[src/rtl/rega_pkg.sv]
// rega_pkg: shared definitions for the irrigation sequencer.
//   - state_e   : 3-bit state encoding (also driven out on the State port)
//   - LVL_MAX / LVL_LOW : valve levels for a full and a half-full tank
//   - DRY_TH_DEF / WET_TH_DEF : default humidity thresholds
//   - target_level() : target valve level for the current tank condition
package rega_pkg;

   typedef enum logic [2:0] {
      S_IDLE      = 3'd0,
      S_RAMP_UP   = 3'd1,
      S_WATER     = 3'd2,
      S_RAMP_DOWN = 3'd3,
      S_COOLDOWN  = 3'd4,
      S_FAULT     = 3'd5
   } state_e;

   localparam logic [1:0] LVL_MAX    = 2'd3;
   localparam logic [1:0] LVL_LOW    = 2'd2;
   localparam logic [1:0] DRY_TH_DEF = 2'd1;
   localparam logic [1:0] WET_TH_DEF = 2'd3;

   // A half-empty tank caps the valve one step below full.
   function automatic logic [1:0] target_level(input logic tank_low);
      return tank_low ? LVL_LOW : LVL_MAX;
   endfunction

endpackage

[src/rtl/rega_if.sv]
// rega_if: sensor / counter / status bundle of the irrigation sequencer.
//   Inputs to the controller : Hum, Start, Tank_low, Tank_empty, Ack, Q
//   Outputs of the controller: Cnt_en, Cnt_up, Pump, Alarm, State, Done_cnt
// Signalling is level-based: every input is sampled on each rising clock
// edge and there is no valid/ready handshake; Cnt_en/Cnt_up are
// combinational so the external counter steps on the same edge that the
// controller observes the current Q.
// modport slave  : the controller (rega_ctrl)
// modport master : the environment (sensor front-end + valve-level counter)
interface rega_if;
   logic [1:0] Hum;
   logic       Start;
   logic       Tank_low;
   logic       Tank_empty;
   logic       Ack;
   logic [1:0] Q;
   logic       Cnt_en;
   logic       Cnt_up;
   logic       Pump;
   logic       Alarm;
   logic [2:0] State;
   logic [7:0] Done_cnt;

   modport slave (
      input  Hum, Start, Tank_low, Tank_empty, Ack, Q,
      output Cnt_en, Cnt_up, Pump, Alarm, State, Done_cnt
   );

   modport master (
      output Hum, Start, Tank_low, Tank_empty, Ack, Q,
      input  Cnt_en, Cnt_up, Pump, Alarm, State, Done_cnt
   );
endinterface

[src/rtl/rega_timer.sv]
// rega_timer: TW-bit loadable down-counter used for WATER and COOLDOWN.
//   clk, rst_n : clock, asynchronous active-low reset
//   load       : load load_val (wins over dec)
//   load_val   : value to load
//   dec        : decrement by one; holds at zero
//   count      : current value
//   zero       : count == 0
module rega_timer #(
   parameter int TW = 8
) (
   input  logic          clk,
   input  logic          rst_n,
   input  logic          load,
   input  logic [TW-1:0] load_val,
   input  logic          dec,
   output logic [TW-1:0] count,
   output logic          zero
);

   logic [TW-1:0] count_q;
   logic [TW-1:0] count_d;

   always_comb begin
      count_d = count_q;
      if (load) begin
         count_d = load_val;
      end else if (dec && (count_q != '0)) begin
         count_d = count_q - TW'(1);
      end
   end

   always_ff @(posedge clk or negedge rst_n) begin
      if (!rst_n) begin
         count_q <= '0;
      end else begin
         count_q <= count_d;
      end
   end

   assign count = count_q;
   assign zero  = (count_q == '0);

endmodule

[src/rtl/rega_ctrl.sv]
// rega_ctrl: irrigation sequencer driving a 2-bit up/down valve-level counter.
//   Clk, Rst_n : clock, asynchronous active-low reset
//   bus        : rega_if.slave
//     Hum, Start, Tank_low, Tank_empty, Ack : sensor / operator inputs
//     Q                                     : counter feedback
//     Cnt_en, Cnt_up : counter step enable / direction (combinational)
//     Pump, Alarm    : registered, one clock behind the state
//     State          : current state code
//     Done_cnt       : completed waterings, saturating at 255
module rega_ctrl
   import rega_pkg::*;
#(
   parameter int         TW           = 8,
   parameter int         WATER_CYCLES = 16,
   parameter int         COOL_CYCLES  = 8,
   parameter logic [1:0] DRY_TH       = DRY_TH_DEF,
   parameter logic [1:0] WET_TH       = WET_TH_DEF
) (
   input  logic  Clk,
   input  logic  Rst_n,
   rega_if.slave bus
);

   localparam logic [TW-1:0] WATER_TR = TW'(WATER_CYCLES);
   localparam logic [TW-1:0] COOL_TR  = TW'(COOL_CYCLES);
   localparam logic [TW-1:0] WATER_LD = WATER_TR - TW'(1);
   localparam logic [TW-1:0] COOL_LD  = COOL_TR - TW'(1);

   if (WATER_TR == '0) begin : g_bad_water
      $error("rega_ctrl: WATER_CYCLES truncates to zero");
   end
   if (COOL_TR == '0) begin : g_bad_cool
      $error("rega_ctrl: COOL_CYCLES truncates to zero");
   end

   state_e     state_q, state_d;
   logic       fault_q, fault_d;
   logic [7:0] done_q, done_d;
   logic       pump_q, pump_d;
   logic       alarm_q, alarm_d;

   logic [1:0]    target;
   logic          tmr_load;
   logic [TW-1:0] tmr_val;
   logic          tmr_dec;
   logic          tmr_zero;
   logic [TW-1:0] tmr_count;
   logic          cnt_en;
   logic          cnt_up;

   assign target = target_level(bus.Tank_low);

   rega_timer #(.TW(TW)) u_timer (
      .clk      (Clk),
      .rst_n    (Rst_n),
      .load     (tmr_load),
      .load_val (tmr_val),
      .dec      (tmr_dec),
      .count    (tmr_count),
      .zero     (tmr_zero)
   );

   // Next state, fault flag, timer control and completion count.
   always_comb begin
      state_d  = state_q;
      fault_d  = fault_q;
      done_d   = done_q;
      tmr_load = 1'b0;
      tmr_val  = '0;
      tmr_dec  = 1'b0;
      case (state_q)
         S_IDLE: begin
            if (bus.Tank_empty) begin
               state_d = S_FAULT;
               fault_d = 1'b1;
            end else if ((bus.Hum <= DRY_TH) || bus.Start) begin
               state_d = S_RAMP_UP;
            end
         end
         S_RAMP_UP: begin
            if (bus.Tank_empty) begin
               state_d = S_RAMP_DOWN;
               fault_d = 1'b1;
            end else if (bus.Q == target) begin
               state_d  = S_WATER;
               tmr_load = 1'b1;
               tmr_val  = WATER_LD;
            end else if (bus.Q > target) begin
               // Tank_low rose after the valve already passed the new target.
               state_d = S_RAMP_DOWN;
               fault_d = 1'b0;
            end
         end
         S_WATER: begin
            tmr_dec = 1'b1;
            if (bus.Tank_empty) begin
               state_d = S_RAMP_DOWN;
               fault_d = 1'b1;
            end else if (tmr_zero || (bus.Hum >= WET_TH)) begin
               state_d = S_RAMP_DOWN;
            end
         end
         S_RAMP_DOWN: begin
            if (bus.Q == 2'd0) begin
               if (fault_q) begin
                  state_d = S_FAULT;
               end else begin
                  state_d  = S_COOLDOWN;
                  tmr_load = 1'b1;
                  tmr_val  = COOL_LD;
                  if (done_q != 8'hFF) begin
                     done_d = done_q + 8'd1;
                  end
               end
            end
         end
         S_COOLDOWN: begin
            tmr_dec = 1'b1;
            if (bus.Tank_empty) begin
               state_d = S_FAULT;
               fault_d = 1'b1;
            end else if (tmr_zero) begin
               state_d = S_IDLE;
            end
         end
         S_FAULT: begin
            if (bus.Ack && !bus.Tank_empty && (bus.Q == 2'd0)) begin
               state_d = S_IDLE;
               fault_d = 1'b0;
            end
         end
         default: begin
            state_d = S_IDLE;
         end
      endcase
      pump_d  = (state_q == S_WATER);
      alarm_d = (state_q == S_FAULT);
   end

   // Counter commands. Up-steps only while below target and down-steps only
   // while above zero (or above target in WATER), so a wrap is never issued.
   always_comb begin
      cnt_en = 1'b0;
      cnt_up = 1'b0;
      case (state_q)
         S_RAMP_UP: begin
            cnt_en = (bus.Q < target) && !bus.Tank_empty;
            cnt_up = cnt_en;
         end
         S_WATER:     cnt_en = (bus.Q > target);
         S_RAMP_DOWN: cnt_en = (bus.Q != 2'd0);
         S_FAULT:     cnt_en = (bus.Q != 2'd0);
         default: begin
            cnt_en = 1'b0;
            cnt_up = 1'b0;
         end
      endcase
   end

   always_ff @(posedge Clk or negedge Rst_n) begin
      if (!Rst_n) begin
         state_q <= S_IDLE;
         fault_q <= 1'b0;
         done_q  <= 8'd0;
         pump_q  <= 1'b0;
         alarm_q <= 1'b0;
      end else begin
         state_q <= state_d;
         fault_q <= fault_d;
         done_q  <= done_d;
         pump_q  <= pump_d;
         alarm_q <= alarm_d;
      end
   end

   assign bus.Cnt_en   = cnt_en;
   assign bus.Cnt_up   = cnt_up;
   assign bus.Pump     = pump_q;
   assign bus.Alarm    = alarm_q;
   assign bus.State    = state_q;
   assign bus.Done_cnt = done_q;

endmodule

[src/flat_wrapper.sv]
// flat-port wrapper written by rule: the top's interface ports become plain ports
module rega_ctrl_flat import rega_pkg::*;
#(
   parameter int         TW           = 8,
   parameter int         WATER_CYCLES = 16,
   parameter int         COOL_CYCLES  = 8,
   parameter logic [1:0] DRY_TH       = DRY_TH_DEF,
   parameter logic [1:0] WET_TH       = WET_TH_DEF
)
  (Clk, Rst_n, bus_Hum, bus_Start, bus_Tank_low, bus_Tank_empty, bus_Ack, bus_Q, bus_Cnt_en, bus_Cnt_up, bus_Pump, bus_Alarm, bus_State, bus_Done_cnt);
  rega_if bus_i ();
  input  logic Clk;
  input  logic Rst_n;
  input wire logic [$bits(bus_i.Hum)-1:0] bus_Hum;
  input wire logic [$bits(bus_i.Start)-1:0] bus_Start;
  input wire logic [$bits(bus_i.Tank_low)-1:0] bus_Tank_low;
  input wire logic [$bits(bus_i.Tank_empty)-1:0] bus_Tank_empty;
  input wire logic [$bits(bus_i.Ack)-1:0] bus_Ack;
  input wire logic [$bits(bus_i.Q)-1:0] bus_Q;
  output wire logic [$bits(bus_i.Cnt_en)-1:0] bus_Cnt_en;
  output wire logic [$bits(bus_i.Cnt_up)-1:0] bus_Cnt_up;
  output wire logic [$bits(bus_i.Pump)-1:0] bus_Pump;
  output wire logic [$bits(bus_i.Alarm)-1:0] bus_Alarm;
  output wire logic [$bits(bus_i.State)-1:0] bus_State;
  output wire logic [$bits(bus_i.Done_cnt)-1:0] bus_Done_cnt;
  assign bus_i.Hum = bus_Hum;
  assign bus_i.Start = bus_Start;
  assign bus_i.Tank_low = bus_Tank_low;
  assign bus_i.Tank_empty = bus_Tank_empty;
  assign bus_i.Ack = bus_Ack;
  assign bus_i.Q = bus_Q;
  assign bus_Cnt_en = bus_i.Cnt_en;
  assign bus_Cnt_up = bus_i.Cnt_up;
  assign bus_Pump = bus_i.Pump;
  assign bus_Alarm = bus_i.Alarm;
  assign bus_State = bus_i.State;
  assign bus_Done_cnt = bus_i.Done_cnt;
  rega_ctrl #(.TW(TW), .WATER_CYCLES(WATER_CYCLES), .COOL_CYCLES(COOL_CYCLES), .DRY_TH(DRY_TH), .WET_TH(WET_TH)) u_core (.Clk(Clk), .Rst_n(Rst_n), .bus(bus_i));
endmodule
[config.mk]
export PLATFORM = asap7
export DESIGN_NAME = rega_ctrl_flat
export DESIGN_NICKNAME = d
export VERILOG_FILES = /design/src/rtl/rega_pkg.sv /design/src/rtl/rega_if.sv /design/src/rtl/rega_timer.sv /design/src/rtl/rega_ctrl.sv /design/src/flat_wrapper.sv
export SDC_FILE = /design/constraint.sdc
export NUM_CORES = 1
export LEC_CHECK = 0
export BUFFER_PORTS_ARGS = -buffer_cell BUFx2_ASAP7_75t_R
export CAP_MARGIN = 25
export CORE_MARGIN = 1.2
export CORE_UTILIZATION = 23
export CORNER = TC
export DETAILED_ROUTE_END_ITERATION = 10
export PLACE_DENSITY_LB_ADDON = 0.08
export REMOVE_ABC_BUFFERS = 1
export SYNTH_ARGS = -nofsm -noshare
export SYNTH_HDL_FRONTEND = slang
export SYNTH_SLANG_ARGS = --single-unit
[constraint.sdc]
# times in ps, capacitances in fF
create_clock -name Clk -period 790 [get_ports Clk]
set_input_delay 118.5 -clock Clk [delete_from_list [all_inputs] [get_ports Clk]]
set_output_delay 118.5 -clock Clk [all_outputs]
set_load 5 [all_outputs]
-- Yosys cells after proc, flatten, opt, wreduce, memory -nomap -nowiden
Cells that the tools add are included.
W data, S select, Z words.
- output and inout bits: 15
- logic and storage cells: 84
- input port bits: 10
- bits in registers: 22
- add/subtract/negate cells: 2
- equality and inequality tests: 16
- reduce and logical (&&, ||, !) cells: 20
- mux-type cells: 35
- $lt $le $gt $ge: 4
- bitwise gates (word level): 1
- operator list (kind ; number):
    $mux W3 ; 12
    $mux W8 ; 4
    $pmux W3 S6 ; 1
    $pmux W8 S2 ; 1
    $mux W1 ; 13
    $ne A3 B2 Y1 const B ; 3
    $add A8 B1 Y8 const B ; 1
    $logic_not A8 Y1 ; 1
    $ne A8 B8 Y1 const B ; 1
    $reduce_bool A8 Y1 ; 1
    $sub A8 B1 Y8 const B ; 1
    $eq A3 B2 Y1 const B ; 2
    $eq A3 B3 Y1 const B ; 2
    $ne A3 B3 Y1 const B ; 2
    $pmux W1 S3 ; 2
    $reduce_and A6 Y1 ; 1
    $reduce_and A5 Y1 ; 1
    $logic_and A1 B1 Y1 ; 4
    $mux W4 ; 1
    $ne A2 B1 Y1 const B ; 2
    $ne A4 B2 Y1 const B ; 1
    $reduce_and A4 Y1 ; 1
    $reduce_bool A2 Y1 ; 2
    $reduce_or A2 Y1 ; 2
    15 further kinds ; 16

-- Logic depth before layout (Yosys ltp)
- word-level depth: 6
- mapped depth: 6
- depth with buffers taken out: 5

-- Cells and area by module
Synthesis repeated with hierarchy kept, for this count alone.
- cell total of the unflattened synthesis: 168
- area, all modules: 22.366 µm²
- modules (own cells, without submodules) (module ; seq. area each (µm²) ; area each (µm²) ; cells an instance ; times used):
    rega_ctrl ; 5.307 ; 14.361 ; 107 ; 1
    rega_timer ; 3.033 ; 8.004 ; 61 ; 1

-- Least setup slack after synthesis
Ideal clock, no wire load.
- path kind: input to output
- from: input port bus_Tank_empty
- to: output port bus_Cnt_en
- stages: 4
- setup slack: 416.9 ps
- arrival time: 254.6 ps
- cell sequence: BUFx2 -> OR5x1 -> NAND2x1 -> AO21x1
- longest elaborated chain between the ends: 3
- RTL lines (element ; RTL line ; text):
    from (decl) ; flat_wrapper.sv:17 ; input wire logic [$bits(bus_i.Tank_empty)-1:0] bus_Tank_empty;
    $logic_not A1 Y1 ; rega_ctrl.sv:147 ; cnt_en = (bus.Q < target) && !bus.Tank_empty;
    $logic_and A1 B1 Y1 ; rega_ctrl.sv:147 ;
    $pmux W1 S3 ; rega_ctrl.sv:145 ; case (state_q)
    to (decl) ; flat_wrapper.sv:20 ; output wire logic [$bits(bus_i.Cnt_en)-1:0] bus_Cnt_en;
No other way between the ends.

-- Worst setup path in the final report
- from: register u_core.state_q[1], in the netlist u_core.bus.State[1]
- to: output port bus_Cnt_en
- longest elaborated chain between the ends: 3
- elaborated cells on any way between the ends: 6
- classes of those cells: eq/ne: 4; mux: 1; reduce/logical: 1
- RTL lines (element ; RTL line ; text):
    from (decl) ; rega_ctrl.sv:36 ; state_e state_q, state_d;
    from (signal assigned) ; rega_ctrl.sv:168 ; state_q <= state_d;
    $eq A3 B2 Y1 / $eq A3 B3 Y1 (equally long branches) ; rega_ctrl.sv:145 ;
    $reduce_or A2 Y1 (no line) ; -- ;
    $pmux W1 S3 (*) ; rega_ctrl.sv:145 ;
Every way passes the cells marked *; elsewhere a longest branch is shown, timed or not.

==> impl_results.md <==
- Outcome: complete, no violations
- Critical Path Sink Type: output pin
- Num rows: 34
- Diode count: 0
- Synth area leaders: DFFASRHQNx1 (41%), XNOR2x2 (7.1%), AO21x1 (3.9%), INVx1 (3.6%), NAND2x1 (3.4%)
- CTS resizes: 0
- Clk root buf: BUFx2
- Area grow syn2layout: 22.1%
- Hold Crit Class: register to register
- Most frequent cells in the layout: BUFx2 (27), DFFASRHQNx1 (22), TIEHIx1 (22), INVx1 (17)
- Slack of the critical path: 344 ps
- Crit-path cells: XNOR2x2 > OR3x1 > NAND2x1 > AO21x1 > BUFx2
- Port Buffers: 24
- Minimum clock period: 446 ps
- Buf/Inv on CP: 1
- Mapped Area: 20.4 um^2
- Share of cells above drive strength 1: 33.2%
- Max-cap violation count: 0
- Final setup violation count: 0
- Yosys cell types: 32
- Fmax: 2240 MHz
- First DRT Iteration DRCs: 23
- Synth warnings: 1
- Critical path class: register to output pin
- Detailed Routing Iterations Pass 1: 3
- Worst-Margin Slew: 133 ps
- Yosys top cell by area: DFFASRHQNx1
- Pre-CTS setup slack: 382 ps
- Post-route setup TNS: 0 ps
- Core ar.: 85.8 um^2
- Vias/cell: 5.64
- Die Footprint: 140 um^2
- Die height: 11.8 um
- Routability cong.: 0.550
- Worst Path Arrival: 328 ps
- ANT nets after route: 0
- Slowest stage delay, CP: 120 ps
- Max_slew headroom: 58.6%
- Vias in the first global route: 1407
- Hold Buf Count CTS: 0
- Inserted Clock Buffers: 3
- Final Skew: 4.08 ps
- First-pass GRT wire length: 674 um
- Register area share after synthesis: 40.9%
- Routed WL: 423 um
- Top cell type's share of synthesized area: 40.9%
- Leak pwr: 16.3 nW
- Worst VDD drop: 1090 uV
- CP max-delay cell: DFFASRHQNx1
- Final Max Slew Viols: 0
- Largest net degree at the start of global routing: 23
- NumNets Final: 199
- Clock tree sinks: 22
- RSZ-0062 raised after global routing: no
- Initial core utilization: 23.8%
- DR DRC count: 0
- Gr usage total: 3.78%
- DP Wirelength: 328 um
- WL/cell: 1.66 um
- Die Width: 11.8 um
- Via total after detailed routing: 1439
- I/O pin cnt: 25
- CTS tree: built
- Worst EP required: 672 ps
- H-tree levels: 1
- Grt total ovfl: 0
- Clock Latency Late Sink: 48 ps
- Tcrit/Tclk final: 56.5%
- CTS Buffer Depth: 2
- Power per cell area: 6800 nW/um^2
- Critical Path Start Type: register
- Syn_area_per_cell: 0.142 um^2
- Crit-path max FO: 14
- Seq cells post-synth: 22
- CP top delay family: flip-flops
- Post-Synthesis Cells: 144
- Final Cell Area: 24.9 um^2
- Setup bufs post-CTS: 0
- Dpl cell area: 24.7 um^2
- Most common cell after layout, fill and taps aside: BUFx2
- Final hold vios: 0
- Reg clk slew, reported paths: 37 ps
where the power goes:
group / internal (mW) / switching, mW
combinational: 0.0456 / 0.0456
sequential: 0.0457 / 0.0187
clock: 0.00399 / 0.00972
total: 0.0952 / 0.0740
registers in the layout, indices dropped and copies added (netlist names):
register              flops
u_core.u_timer.count      8
u_core.bus.State          3
u_core.fault_q            1
u_core.bus.Alarm          1
u_core.bus.Done_cnt       8
u_core.bus.Pump           1
layout make-up:
type                    instances  area [um^2]
repair buffers                 24         1.75
fillers                       414         60.9
clock buffers                   3        0.219
well taps                      68         1.98
inverters                      20        0.962
multi-input cells              96         10.7
flip-flops and latches         22         8.34
tie cells                      22        0.962
cells by family (layout without fill, tap and decap cells):
logic type      Yosys count  after routing  synth area share, %
xor+xnor                 13             13                 10.3
flops                    22             22                 40.9
simple gates             54             54                 25.3
other cells               1             22                0.214
buf+inv                  25             47                 6.50
compound gates           29             29                 16.8
stage by stage:
step | total power [mW] | std cells | utilization (%) | hold WS [ps]
3_3_place_gp | 0.157 | 252 | 28.8 | 57.9
6_report | 0.169 | 255 | 29.0 | 56.2
3_5_place_dp | 0.157 | 252 | 28.8 | 56.4
4_1_cts | 0.171 | 255 | 29.0 | 55.6
5_1_grt | 0.177 | 255 | 29.0 | 58.0
2_1_floorplan | 0.139 | 160 | - | 54.0
Yosys cell counts:
| library cell | number |
|---|---|
| OR5x1 | 3 |
| AO22x1 | 2 |
| AOI221x1 | 1 |
| BUFx2 | 5 |
| AND4x1 | 4 |
| XOR2x2 | 3 |
| OA211x2 | 6 |
| OA21x2 | 3 |
| NOR2x1 | 8 |
| NOR3x1 | 1 |
| AO32x1 | 1 |
| AND2x2 | 4 |
| AO31x2 | 1 |
| AO21x1 | 9 |
| NAND2x2 | 1 |
| NAND2x1 | 8 |
| AOI211x1 | 2 |
| XNOR2x2 | 9 |
| OR4x1 | 5 |
| DFFASRHQNx1 | 22 |
| OR3x1 | 5 |
| TIEHIx1 | 1 |
| INVx2 | 1 |
| XNOR2x1 | 1 |
| AOI21x1 | 1 |
| OR2x2 | 5 |
| AND5x1 | 3 |
| INVx4 | 1 |
| OAI21x1 | 3 |
| INVx1 | 17 |
| AND3x1 | 7 |
| INVx3 | 1 |
final timing paths:
check	start	endpoint	slack [ps]	depth (start not counted)
min	u_core.u_timer.count[7]	u_core.u_timer.count[7]	56	1
max	u_core.bus.State[1]	bus_Cnt_en	344	5
min reg2reg	u_core.u_timer.count[7]	u_core.u_timer.count[7]	56	1
max reg2reg	u_core.bus.State[1]	u_core.bus.State[2]	454	5
min in group asynchronous	Rst_n	u_core.u_timer.count[6]	78	1
max in group asynchronous	Rst_n	u_core.bus.Done_cnt[7]	684	1
routing by layer:
layer  vias to the layer above  GRT usage, %  wire (um)
M2                         818          7.90        170
M5                           0          1.11          9
M1                         561             -          -
M6                           0             0          0
M7                           -             0          0
M4                           9          1.27         30
M3                          51          8.08        212
No activity file was read; power rests on OpenSTA's default activity.
